==> src/rtl/dram_fifo_ctrl_if.sv <==
// Handshake and RAM64M8 port bundle for dram_fifo_ctrl.
// The slave side is the controller; the master side is the user plus RAM.
interface dram_fifo_ctrl_if;
  logic       PUSH;
  logic [7:0] DIN;
  logic       FULL;
  logic       POP;
  logic [7:0] DOUT;
  logic       DOUT_VLD;
  logic [5:0] RAM_ADDR;
  logic       RAM_WE;
  logic [7:0] RAM_DI;
  logic [7:0] RAM_DO;

  modport slave (
    input  PUSH, DIN, POP, RAM_DO,
    output FULL, DOUT, DOUT_VLD,
    output RAM_ADDR, RAM_WE, RAM_DI
  );

  modport master (
    output PUSH, DIN, POP, RAM_DO,
    input  FULL, DOUT, DOUT_VLD,
    input  RAM_ADDR, RAM_WE, RAM_DI
  );
endinterface

==> src/rtl/dram_fifo_ctrl.sv <==
// 65-word FWFT FIFO: 64x8 RAM64M8 plus an output register.
// Define DRAM_FIFO_LEVEL_EN to add the registered LEVEL output.
module dram_fifo_ctrl (
  input  logic CLK,
  input  logic RST_N,
`ifdef DRAM_FIFO_LEVEL_EN
  output logic [6:0] LEVEL,
`endif
  dram_fifo_ctrl_if.slave bus
);

  logic [5:0] wptr_q, wptr_d;
  logic [5:0] rptr_q, rptr_d;
  logic [6:0] cnt_q, cnt_d;
  logic [7:0] dout_q, dout_d;
  logic       vld_q, vld_d;
  logic       full_q, full_d;
  logic       accept;
  logic       out_free;
  logic       bypass;
  logic       ram_wr;
  logic       prefetch;

  always_comb begin
    accept   = bus.PUSH & ~full_q;
    out_free = ~vld_q | bus.POP;
    bypass   = accept & (cnt_q == 7'd0) & out_free;
    ram_wr   = accept & ~bypass;
    // a RAM write owns the single address port
    prefetch = ~ram_wr & (cnt_q != 7'd0) & out_free;

    wptr_d = wptr_q + {5'd0, ram_wr};
    rptr_d = rptr_q + {5'd0, prefetch};
    cnt_d  = cnt_q + {6'd0, ram_wr}
                   - {6'd0, prefetch};
    full_d = (cnt_d == 7'd64);

    dout_d = dout_q;
    vld_d  = vld_q & ~bus.POP;
    unique case (1'b1)
      bypass: begin
        dout_d = bus.DIN;
        vld_d  = 1'b1;
      end
      prefetch: begin
        dout_d = bus.RAM_DO;
        vld_d  = 1'b1;
      end
      default: ;
    endcase
  end

  always_ff @(posedge CLK or negedge RST_N) begin
    if (!RST_N) begin
      wptr_q <= '0;
      rptr_q <= '0;
      cnt_q  <= '0;
      dout_q <= '0;
      vld_q  <= 1'b0;
      full_q <= 1'b0;
    end else begin
      wptr_q <= wptr_d;
      rptr_q <= rptr_d;
      cnt_q  <= cnt_d;
      dout_q <= dout_d;
      vld_q  <= vld_d;
      full_q <= full_d;
    end
  end

`ifdef DRAM_FIFO_LEVEL_EN
  logic [6:0] level_q, level_d;

  always_comb begin
    level_d = cnt_d + {6'd0, vld_d};
  end

  always_ff @(posedge CLK or negedge RST_N) begin
    if (!RST_N) level_q <= '0;
    else        level_q <= level_d;
  end

  assign LEVEL = level_q;
`endif

  assign bus.RAM_WE   = ram_wr & RST_N;
  assign bus.RAM_ADDR = ram_wr ? wptr_q : rptr_q;
  assign bus.RAM_DI   = bus.DIN;
  assign bus.FULL     = full_q;
  assign bus.DOUT     = dout_q;
  assign bus.DOUT_VLD = vld_q;

endmodule

==> src/flat_wrapper.sv <==
// flat-port wrapper written by rule: the top's interface ports become plain ports
module dram_fifo_ctrl_flat 
  (CLK, RST_N, bus_PUSH, bus_DIN, bus_POP, bus_RAM_DO, bus_FULL, bus_DOUT, bus_DOUT_VLD, bus_RAM_ADDR, bus_RAM_WE, bus_RAM_DI);
  dram_fifo_ctrl_if bus_i ();
  input  logic CLK;
  input  logic RST_N;
  input wire logic [$bits(bus_i.PUSH)-1:0] bus_PUSH;
  input wire logic [$bits(bus_i.DIN)-1:0] bus_DIN;
  input wire logic [$bits(bus_i.POP)-1:0] bus_POP;
  input wire logic [$bits(bus_i.RAM_DO)-1:0] bus_RAM_DO;
  output wire logic [$bits(bus_i.FULL)-1:0] bus_FULL;
  output wire logic [$bits(bus_i.DOUT)-1:0] bus_DOUT;
  output wire logic [$bits(bus_i.DOUT_VLD)-1:0] bus_DOUT_VLD;
  output wire logic [$bits(bus_i.RAM_ADDR)-1:0] bus_RAM_ADDR;
  output wire logic [$bits(bus_i.RAM_WE)-1:0] bus_RAM_WE;
  output wire logic [$bits(bus_i.RAM_DI)-1:0] bus_RAM_DI;
  assign bus_i.PUSH = bus_PUSH;
  assign bus_i.DIN = bus_DIN;
  assign bus_i.POP = bus_POP;
  assign bus_i.RAM_DO = bus_RAM_DO;
  assign bus_FULL = bus_i.FULL;
  assign bus_DOUT = bus_i.DOUT;
  assign bus_DOUT_VLD = bus_i.DOUT_VLD;
  assign bus_RAM_ADDR = bus_i.RAM_ADDR;
  assign bus_RAM_WE = bus_i.RAM_WE;
  assign bus_RAM_DI = bus_i.RAM_DI;
  dram_fifo_ctrl u_core (.CLK(CLK), .RST_N(RST_N), .bus(bus_i));
endmodule
==> config.mk <==
export PLATFORM = ihp-sg13g2
export DESIGN_NAME = dram_fifo_ctrl_flat
export DESIGN_NICKNAME = d
export VERILOG_FILES = /design/src/rtl/dram_fifo_ctrl_if.sv /design/src/rtl/dram_fifo_ctrl.sv /design/src/flat_wrapper.sv
export SDC_FILE = /design/constraint.sdc
export NUM_CORES = 1
export LEC_CHECK = 0
export BUFFER_PORTS_ARGS = -buffer_cell sg13g2_buf_1
export CORE_MARGIN = 17
export CORE_UTILIZATION = 39
export DETAILED_ROUTE_END_ITERATION = 6
export GPL_ROUTABILITY_DRIVEN = 0
export PLACE_DENSITY = 0.59
export SYNTH_ARGS = -nofsm -noshare
export SYNTH_HDL_FRONTEND = slang
export SYNTH_SLANG_ARGS = --single-unit
==> constraint.sdc <==
create_clock -name CLK -period 1.9 [get_ports CLK]
set_input_delay 0.38 -clock CLK [delete_from_list [all_inputs] [get_ports CLK]]
set_output_delay 0.38 -clock CLK [all_outputs]
set_load 0.03 [all_outputs]
Word level (Yosys, flattened, before mapping)
Index checks and enable logic that the tools add are counted.
{"block": "op_classes", "addsub": 4, "mul": 0, "n_div": 0, "magnitude_cmp": 0, "eq_ne": 1, "shifts": 0, "n_mux": 3, "n_bitwise": 14, "n_reduce_logical": 4}
{"cell": "$pmux 8 s2", "n": 1}
{"cell": "$add 6x1->6", "n": 2}
{"cell": "$and 1x1->1", "n": 8}
{"cell": "$add 7x1->7", "n": 1}
{"cell": "$eq 7x7->1 const B", "n": 1}
{"cell": "$logic_not 7->1", "n": 1}
{"cell": "$reduce_bool 7->1", "n": 1}
{"cell": "$sub 7x1->7", "n": 1}
{"cell": "$mux 6", "n": 1}
{"cell": "$not 1->1", "n": 5}
{"cell": "$reduce_bool 2->1", "n": 1}
{"cell": "$reduce_or 2->1", "n": 1}
{"cell": "$mux 1", "n": 1}
{"cell": "$or 1x1->1", "n": 1}
{"block": "word_totals", "reg_bits": 29, "latch_bits": 0, "mem_bits_rw": 0, "rom_bits": 0, "out_inout_bits": 25, "mem_count": 0}

Logic depth before layout (Yosys ltp)
Gate-level depths: netlist of run 1.
{"block": "depth", "word_depth": 11, "depth_mapped": 7}

Worst setup path after synthesis of run 1
No wires, ideal clock.
{"block": "synth_path", "path_kind": "reg2out", "start": "reg u_core.cnt_q[4]", "end": "out bus_RAM_ADDR[0]", "arrival_time_ps": 1166, "slack_ps": 354, "stages_incl_launch_ff": 7, "cell_sequence": "dfrbpq_1 -> buf_8 -> or4_1 -> nor3_2 -> a21oi_2 -> buf_2 -> o21ai_1"}
{"block": "synth_via", "elab_chain_len": 6}
{"item": "from (decl)", "line_no": "dram_fifo_ctrl.sv:14", "rtl": "logic [6:0] cnt_q, cnt_d;"}
{"item": "from (signal assigned)", "line_no": "dram_fifo_ctrl.sv:64", "rtl": "cnt_q <= cnt_d;"}
{"item": "$logic_not 7->1", "line_no": "dram_fifo_ctrl.sv:27", "rtl": "bypass = accept & (cnt_q == 7'd0) & out_free;"}
{"item": "$and 1x1->1 (2 in series)", "line_no": "dram_fifo_ctrl.sv:27"}
{"item": "$not 1->1", "line_no": "dram_fifo_ctrl.sv:28", "rtl": "ram_wr = accept & ~bypass;"}
{"item": "$and 1x1->1", "line_no": "dram_fifo_ctrl.sv:28"}
{"item": "$mux 6", "line_no": "dram_fifo_ctrl.sv:87", "rtl": "assign bus.RAM_ADDR = ram_wr ? wptr_q : rptr_q;"}
{"item": "to (decl)", "line_no": "flat_wrapper.sv:14", "rtl": "output wire logic [$bits(bus_i.RAM_ADDR)-1:0] bus_RAM_ADDR;"}
No other way between the ends.

Worst setup path after layout of run 1
{"block": "layout_path", "start": "reg u_core.cnt_q[5]", "end": "out bus_RAM_ADDR[5]"}
The elaborated chain is that of the path after synthesis.

==> results of run 1 <==
## worst max-delay path, delay by kind of cell, from the launching register on
family / cells / cell delay [ns]
and+or+nand+nor: 2 / 0.41
DFF: 1 / 0.23
muxes: 1 / 0.14
AOI/OAI and AO/OA: 1 / 0.12
buffers and inverters: 2 / 0.29
## synth_stat cells, drive strengths merged
cell type,n
buf,13
a221oi,2
nand3,2
or3,1
nor3,7
and3,2
inv,6
o21ai,9
or4,2
or2,5
nor4,5
a21oi,2
a21o,4
nand2,11
nand2b,2
xor2,6
xnor2,9
nand4,2
and4,3
nor2b,2
and2,4
nor2,6
dfrbpq,29
mux2,21
## per-layer routing
layer | up-vias | routed length [µm] | global-route usage
Metal1 | 663 | - | -
Metal5 | - | 0 | 0
Metal2 | 576 | 2600 | 0.123
Metal4 | 0 | 43 | 0
Metal3 | 13 | 2430 | 0.0883
## worst min-delay path by stage
stage	startpoint	endpoint	slack (ns)	cells past startpoint
after floorplan	u_core.wptr_q[5]$_DFF_PN0_	u_core.wptr_q[5]$_DFF_PN0_	0.26	1
after global placement	u_core.wptr_q[5]$_DFF_PN0_	u_core.wptr_q[5]$_DFF_PN0_	0.27	1
after detailed placement	u_core.wptr_q[5]$_DFF_PN0_	u_core.wptr_q[5]$_DFF_PN0_	0.28	1
after CTS	u_core.rptr_q[5]$_DFF_PN0_	u_core.rptr_q[5]$_DFF_PN0_	0.29	1
after global routing	u_core.rptr_q[5]$_DFF_PN0_	u_core.rptr_q[5]$_DFF_PN0_	0.30	1
final	u_core.rptr_q[4]$_DFF_PN0_	u_core.rptr_q[4]$_DFF_PN0_	0.29	1
## power groups by stage
stage / clock network (mW) / logic [mW] / registers [mW]
6_report: 0.326 / 0.761 / 1.36
5_1_grt: 0.363 / 0.835 / 1.39
2_1_floorplan: 0 / 0.534 / 1.41
4_1_cts: 0.336 / 0.766 / 1.36
3_3_place_gp: 0 / 0.747 / 1.37
3_5_place_dp: 0 / 0.762 / 1.37
## area by class of cell
type	count	area (µm²)	area share
flip-flops and latches	29	1420	0.423
multi-input cells	107	1350	0.402
repair buffers	56	412	0.123
clock buffers	9	131	0.0389
inverters	6	32.7	0.00971
clock inverters	3	16.3	0.00486
## layout by cell type, fill, tap and decap left out
cell type / n
buf_1: 53
dfrbpq_1: 29
mux2_2: 15
nand2_1: 11
o21ai_1: 9
inv_1: 9
xnor2_1: 9
buf_4: 9
nor3_1: 6
xor2_1: 6
mux2_1: 6
nor2_1: 5
nor4_1: 4
a21o_1: 4
and2_1: 4
or2_1: 4
buf_2: 3
nand2b_1: 2
or4_1: 2
nand4_1: 2
and3_1: 2
nand3_1: 2
a221oi_1: 2
and4_1: 2
and4_2: 1
nor2b_1: 1
nor2b_2: 1
or2_2: 1
a21oi_1: 1
nor4_2: 1
or3_1: 1
nor3_2: 1
a21oi_2: 1
nor2_2: 1
## through the flow
step | power, mW | cells | setup slack, ns | utilization | instance area, µm²
final | 2.45 | 210 | 0.114 | 0.471 | 3360
after global routing | 2.59 | 210 | 0.00496 | 0.471 | 3360
after CTS | 2.47 | 210 | 0.0613 | 0.470 | 3360
after detailed placement | 2.13 | 197 | 0.242 | 0.448 | 3200
after global placement | 2.11 | 197 | 0.267 | 0.448 | 3200
after floorplan | 1.95 | 155 | 0.354 | - | 2920
## logic make-up (layout without fill, tap and decap cells)
kind of cell,count (synthesis),in the layout,share of synthesized area
simple gates,54,54,0.184
mux,21,21,0.140
buf+inv,19,74,0.0527
compound gates,17,17,0.0633
flops,29,29,0.486
xor+xnor,15,15,0.0744
## sequential cells by signal, summed over array words and instances, names as in the netlist
| name | cells |
|---|---|
| u_core.wptr_q | 6 |
| u_core.cnt_q | 7 |
| u_core.bus.DOUT | 8 |
| u_core.bus.FULL | 1 |
| u_core.bus.DOUT_VLD | 1 |
| u_core.rptr_q | 6 |
## what timing repair did
action | 4_1_cts | 5_1_grt
resized for setup | 0 | 3
hold endpoints to repair | 0 | 0
setup endpoints to repair | 3 | 4
setup buffers | 1 | 0
pin swaps | 1 | 0
==> impl_metrics.csv, run 1 <==
group,metric,value,unit
outcome,status,"completed",
global_routing,grt.total_usage,0.0520,
synth,synth_top_area_share,0.486,
synth,synthesis.nets,175,
synth,synth_largest_area_cell,"dfrbpq_1",
sta,max-slew-margin-rel,0.849,
power,p_leak,254,nW
sta,fanout_violations,0,
power,clkPwrFrac,0.133,
global_routing,antenna_found_initial,0,
clock_network,cts_max_path_buffers,2,
finish,drive_gt1_frac,0.162,
detailed_routing,via_count,1252,
detailed_routing,drc_errors,0,
power,power.density,728,nW/µm²
floorplanning,initial_core_util,0.409,
placed_design,port_buffers,44,
min_path,hold_path_class,"flop to flop",
sta,period_needed,1.79,ns
sta,fin_worst_skew,0.00398,ns
sta,tns,0,ns
clock_network,root_buffer,"buf_4",
critical_path,crit_path_end,"bus_RAM_ADDR[5]",
clock_network,clk_pin_slew,0.04,ns
global_routing,grt.overflow.total,0,
critical_path,critPathKind,"flop to output pin",
power,worst_ir_drop_vdd,5.55,mV
critical_path,slowest_stage,"or4_1",
flow_run,drv_cap,0,
clock_network,cts_tree,"done",
synth,netlist_area,2920,µm²
detailed_routing,drt_iter0_markers,72,
synth,ys.warnings.count,1,
floorplanning,die_w,121,µm
synth,synthCells,155,
critical_path,critical_path_arrival,1.41,ns
placed_design,dp_hpwl,4000,µm
critical_path,crit_path_max_fanout,8,
power,pwr-share-seq,0.556,
clock_network,insertion_delay,0.22,ns
finish,diodes,0,
clock_network,cts-hold-fix-buffers,0,
synth,synth_area_leaders,"dfrbpq_1 (49%), mux2_2 (10%), xnor2_1 (4.5%)",
clock_network,cts.sink_count,29,
finish,nFillCells,424,
global_routing,grt_pass1_vias,1387,
floorplanning,taps,0,
floorplanning,rows,22,
critical_path,start_kind,"flop",
sta,fin_crit_sh,0.940,
critical_path,r2r-end,"u_core.bus.DOUT[4]$_DFFE_PN0P_",
sta,rsz0062_at_grt,"no",
floorplanning,ios,45,
power,swShare,0.293,
sta,max_freq,560,MHz
synth,ys_seq_area_frac,0.486,
sta,setup_viol,0,
floorplanning,dieHeight,121,µm
clock_network,ctsHtreeMaxLevel,3,
critical_path,r2r_slack,0.41,ns
power,intPower,1.73,mW
power,p_comb_frac,0.311,
detailed_routing,drtPass1Iterations,4,
finish,areaGrowthSynthToFinish,15.0,%
synth,ys_types,35,
synth,synth-seq-cells,29,
synth,syn_area_per_cell,18.9,µm²
global_routing,grt_first_pass_wirelength,8100,µm
critical_path,slowest_delay,0.27,ns
critical_path,critPathCaptureType,"output pin",
critical_path,reg2reg_from,"u_core.cnt_q[5]$_DFF_PN0_",
clock_network,cts_buffers,9,
floorplanning,die_area,14500,µm²
critical_path,r2r_cells,7,
sta,worst_pin_slew,0.378,ns
sta,fin_hold_ws,0.287,ns
floorplanning,core,7150,µm²
power,total_switching_power,717,µW
detailed_routing,drt_wl_total,5080,µm
critical_path,cp_cell_sequence,"or4_1 > nor3_2 > a21oi_2 > buf_2 > mux2_1 > buf_1",
detailed_routing,wl_per_cell,24.2,µm
detailed_routing,drtAntennaViolNets,0,
critical_path,crit_required,1.52,ns
critical_path,crit_start,"u_core.cnt_q[5]$_DFF_PN0_",
finish,fin_nets,229,
global_routing,grt_max_degree,9,
sta,maxSlewViolCount,0,
sta,final_hold_viol_count,0,
detailed_routing,via_per_inst,5.96,
No activity file was read; power rests on OpenSTA's default activity.
==> inputs of run 2 (changes only) <==
REMOVE_ABC_BUFFERS = 1   (was unset)
==> run 2 against run 1 <==
  * Critical endpoint is now bus_RAM_ADDR[3]
  * Routed wire length increased by 0.22%
  * Largest cell class unchanged
  * Largest power group unchanged
  * Core utilization about the same
  * Global-route usage is 0.064 points lower
  * Non-clock buffer count fell by 1
  * Cell count shrank 0.48%
  * Design area about the same
==> impl_metrics.csv, run 2 (synthesized netlist as in run 1, its figures left out) <==
group,metric,value,unit
outcome,status,"completed",
detailed_routing,wl_per_cell,24.3,µm
sta,tns,0,ns
clock_network,ctsHtreeMaxLevel,3,
sta,worst_pin_slew,0.332,ns
finish,diodes,0,
global_routing,antenna_found_initial,0,
detailed_routing,drt_iter0_markers,38,
min_path,min_from,"u_core.rptr_q[5]$_DFF_PN0_",
finish,nFillCells,436,
critical_path,critPathKind,"flop to output pin",
finish,final_area,3360,µm²
critical_path,r2r_cells,6,
global_routing,grt_max_degree,9,
finish,largest_reg_flops,8,
floorplanning,rows,22,
critical_path,critical_path_arrival,1.38,ns
power,p_leak,250,nW
floorplanning,taps,0,
power,worst_ir_drop_vdd,6.40,mV
sta,fanout_violations,0,
detailed_routing,drtPass1Iterations,4,
critical_path,r2r_slack,0.46,ns
global_routing,grt.overflow.total,0,
critical_path,critPathCaptureType,"output pin",
critical_path,reg2reg_from,"u_core.cnt_q[5]$_DFF_PN0_",
detailed_routing,drtAntennaViolNets,0,
min_path,min_to,"u_core.rptr_q[5]$_DFF_PN0_",
finish,final_cell_mix,"buf_1 (47), dfrbpq_1 (29), mux2_2 (15)",
detailed_routing,via_per_inst,5.69,
clock_network,cts_tree,"done",
sta,setup_viol,0,
min_path,hold_path_class,"flop to flop",
clock_network,cts_buffers,9,
sta,fin_worst_skew,0.00432,ns
power,power.density,731,nW/µm²
clock_network,cts.sink_count,29,
floorplanning,initial_core_util,0.409,
clock_network,clk_pin_slew,0.03,ns
sta,rsz0062_at_grt,"no",
critical_path,crit_required,1.52,ns
placed_design,port_buffers,44,
sta,fin_crit_sh,0.929,
min_path,hold_depth,1,
finish,mostFrequentLayoutCell,"buf_1",
clock_network,cts_max_path_buffers,2,
floorplanning,dieHeight,121,µm
detailed_routing,via_count,1190,
global_routing,grt.total_usage,0.0513,
finish,drive_gt1_frac,0.187,
placed_design,dp_hpwl,4050,µm
clock_network,insertion_delay,0.22,ns
sta,maxSlewViolCount,0,
detailed_routing,drc_errors,0,
critical_path,r2r-end,"u_core.bus.DOUT[3]$_DFFE_PN0P_",
sta,max-slew-margin-rel,0.868,
clock_network,cts-hold-fix-buffers,0,
sta,period_needed,1.76,ns
sta,max_freq,567,MHz
flow_run,drv_cap,0,
finish,fin_nets,228,
placed_design,placed_area,3190,µm²
global_routing,grt_pass1_vias,1220,
sta,final_hold_viol_count,0,
floorplanning,core,7150,µm²
detailed_routing,drt_wl_total,5090,µm
finish,areaGrowthSynthToFinish,15.0,%
global_routing,grt_first_pass_wirelength,7840,µm
clock_network,root_buffer,"buf_4",
critical_path,crit_path_max_fanout,8,
floorplanning,die_w,121,µm
floorplanning,ios,45,
critical_path,start_kind,"flop",
floorplanning,die_area,14500,µm²
[run 2: cell types whose count changed in the layout (fill, tap and decap cells not counted), sizes merged]
cell	before	now
buf	65	64
[run 2: critical path, cell delays in order, from the launching register on]
cell and delay (ns):
dfrbpq_1 0.22, or4_1 0.26, nor3_2 0.18, a21oi_2 0.10, buf_2 0.14, mux2_1 0.15
buf_2 0.12
[run 2: routing by layer]
metal   wire [µm]  share of wire  vias to the layer above  GRT usage
Metal5          3        0.00059                        -          0
Metal4         44         0.0087                        2          0
Metal3       1930           0.38                       11     0.0759
Metal2       3110           0.61                      512      0.136
Metal1          -              -                      665          -
[run 2: worst max-delay path by stage]
| stage | startpoint | end | slack, ns | cells past startpoint |
|---|---|---|---|---|
| floorplan | u_core.cnt_q[4]$_DFF_PN0_ | bus_RAM_ADDR[0] | 0.36 | 4 |
| global placement | bus_PUSH | bus_RAM_ADDR[4] | 0.19 | 6 |
| detailed placement | bus_POP | bus_RAM_ADDR[3] | 0.17 | 6 |
| CTS | u_core.cnt_q[3]$_DFF_PN0_ | bus_RAM_ADDR[3] | 0.08 | 6 |
| global route | u_core.cnt_q[5]$_DFF_PN0_ | bus_RAM_ADDR[3] | 0.007 | 6 |
| finish | u_core.cnt_q[5]$_DFF_PN0_ | bus_RAM_ADDR[3] | 0.14 | 6 |
[run 2: layout make-up]
| type | count | area [µm²] | area share |
|---|---|---|---|
| multi-input combinational | 107 | 1350 | 0.401 |
| clock inverter | 3 | 16.3 | 0.00485 |
| timing repair buffer | 55 | 414 | 0.123 |
| clock buffer | 9 | 131 | 0.0388 |
| inverter | 6 | 32.7 | 0.00971 |
| sequential | 29 | 1420 | 0.422 |
[run 2: power by group]
| part | switching, mW | internal (mW) | total, mW |
|---|---|---|---|
| sequential | 0.153 | 1.21 | 1.36 |
| combinational | 0.416 | 0.352 | 0.768 |
| clock | 0.149 | 0.177 | 0.326 |
| total | 0.718 | 1.74 | 2.46 |
[run 2: per-stage QoR]
step           power, mW  setup slack (ns)  utilization  hold WS, ns  instances
2_1_floorplan       1.90             0.364            -        0.256        142
3_3_place_gp        2.11             0.195        0.446        0.276        195
3_5_place_dp        2.13             0.174        0.446        0.274        195
4_1_cts             2.46            0.0803        0.468        0.288        208
5_1_grt             2.59           0.00650        0.471        0.300        209
6_report            2.46             0.136        0.471        0.287        209
[run 2: repair_timing]
item	CTS	global route
cloned	0	0
pin swaps	1	1
gates resized for setup	1	6
setup buffers	1	1
setup endpoints to repair	5	6
==> inputs of run 3 (changes only) <==
CORE_MARGIN = unset   (was 17)
==> run 3 against run 2 <==
  * Flip-flop and latch count did not move
  * Fmax rose by 0.17%
  * Cell count rose by 1.4%
  * Die area rose by 1.7%
  * Register-to-register slack got worse by 0.02 ns
  * Critical path depth did not move
  * Clock-buffer cell count did not move
  * Via count rose by 2.1%
  * Clock power barely moved
  * Global-route usage barely moved
  * Core utilization rose by 0.13 points
  * Power fell by 0.49%
==> impl_metrics.csv, run 3 (synthesized netlist as in run 1, its figures left out) <==
group,metric,value,unit
sta,worst_pin_slew,0.362,ns
detailed_routing,via_per_inst,5.73,
clock_network,cts-hold-fix-buffers,0,
clock_network,insertion_delay,0.22,ns
clock_network,clk_pin_slew,0.04,ns
flow_run,drv_cap,0,
power,p_leak,249,nW
placed_design,placedCellCount,196,
clock_network,root_buffer,"buf_4",
finish,nFillCells,433,
placed_design,port_buffers,44,
clock_network,cts_max_path_buffers,2,
min_path,hold_path_class,"flop to flop",
critical_path,critPathKind,"flop to output pin",
power,worst_ir_drop_vdd,3.53,mV
critical_path,path_buf_inv,2,
global_routing,grt.total_usage,0.0513,
sta,fin_worst_skew,0.00323,ns
sta,rsz0062_at_grt,"no",
critical_path,critical_path_arrival,1.38,ns
detailed_routing,drt_iter0_markers,39,
outcome,status,"completed",
placed_design,post-place-ws,0.190,ns
floorplanning,rows,22,
critical_path,crit_path_max_fanout,8,
detailed_routing,drc_errors,0,
sta,final_hold_viol_count,0,
detailed_routing,via_count,1215,
placed_design,placed_area,3200,µm²
global_routing,grt_max_degree,9,
finish,areaGrowthSynthToFinish,15.3,%
finish,largest_reg_flops,8,
sta,setup_viol,0,
finish,stdcell_count,212,
sta,fin_crit_sh,0.927,
floorplanning,dieHeight,122,µm
sta,fanout_violations,0,
global_routing,grt_pass1_vias,1260,
finish,diodes,0,
placed_design,dp_hpwl,4010,µm
floorplanning,die_w,122,µm
sta,max_freq,568,MHz
power,power,2.45,mW
sta,timing.final.ws_setup,0.139,ns
sta,max-slew-margin-rel,0.856,
sta,period_needed,1.76,ns
floorplanning,ios,45,
detailed_routing,wl_per_cell,24.1,µm
critical_path,crit_start,"u_core.cnt_q[5]$_DFF_PN0_",
floorplanning,die_area,14800,µm²
floorplanning,core,7150,µm²
power,power.density,725,nW/µm²
finish,fin_nets,231,
min_path,min_from,"u_core.rptr_q[5]$_DFF_PN0_",
critical_path,critPathCaptureType,"output pin",
global_routing,antenna_found_initial,0,
finish,final_util,0.472,
finish,drive_gt1_frac,0.151,
sta,maxSlewViolCount,0,
critical_path,crit_required,1.52,ns
detailed_routing,drt_wl_total,5110,µm
critical_path,critPathTopFamily,"simple AND/OR/NAND/NOR gates",
critical_path,cp_cell_sequence,"or4_1 > nor3_2 > a21oi_2 > buf_2 > mux2_1 > buf_1",
critical_path,slowest_delay,0.26,ns
finish,final_cell_mix,"buf_1 (57), dfrbpq_1 (29), mux2_2 (15)",
sta,tns,0,ns
detailed_routing,drtPass1Iterations,4,
sta,fin_hold_ws,0.284,ns
clock_network,cts.sink_count,29,
floorplanning,initial_core_util,0.409,
floorplanning,taps,0,
critical_path,slowest_stage,"or4_1",
critical_path,reg2reg_from,"u_core.cnt_q[5]$_DFF_PN0_",
clock_network,cts_tree,"done",
finish,final_area,3370,µm²
clock_network,cts_buffers,9,
clock_network,ctsHtreeMaxLevel,3,
detailed_routing,drtAntennaViolNets,0,
global_routing,grt.overflow.total,0,
critical_path,start_kind,"flop",
global_routing,grt_first_pass_wirelength,7940,µm
finish,mostFrequentLayoutCell,"buf_1",
[run 3: cell types whose count changed in the layout (fill, tap and decap cells not counted)]
cell and change:
buf_1 +10, buf_2 -7
[run 3: report_power, final]
part	switching [mW]	internal, mW	total (mW)
registers	0.152	1.21	1.36
logic	0.418	0.341	0.758
clock network	0.148	0.177	0.325
[run 3: worst paths after layout]
path                                             endpoint  cells after the start  slack (ns)
max                                       bus_RAM_ADDR[1]                      6        0.14
min                            u_core.rptr_q[5]$_DFF_PN0_                      1        0.28
max reg2reg                u_core.bus.DOUT[1]$_DFFE_PN0P_                      7        0.44
min reg2reg                    u_core.rptr_q[5]$_DFF_PN0_                      1        0.28
max in group asynchronous  u_core.bus.DOUT[0]$_DFFE_PN0P_                      3        0.95
min in group asynchronous   u_core.bus.DOUT_VLD$_DFF_PN0_                      1        0.46
[run 3: layout make-up]
class | instances | area (µm²) | share of cell area
sequential | 29 | 1420 | 0.421
multi-input combinational | 107 | 1350 | 0.400
timing repair buffer | 58 | 423 | 0.125
clock buffer | 9 | 131 | 0.0387
inverter | 6 | 32.7 | 0.00968
clock inverter | 3 | 16.3 | 0.00484
[run 3: routing by layer]
metal	track usage	routed length, µm	up-vias
Metal5	0	0	-
Metal4	0	68	0
Metal3	0.0729	1920	15
Metal2	0.141	3130	529
Metal1	-	-	671
[run 3: repair_timing]
action | in CTS | in global routing
pin swaps | 1 | 1
setup buffers | 1 | 3
setup endpoints to repair | 1 | 3
resized for setup | 0 | 1
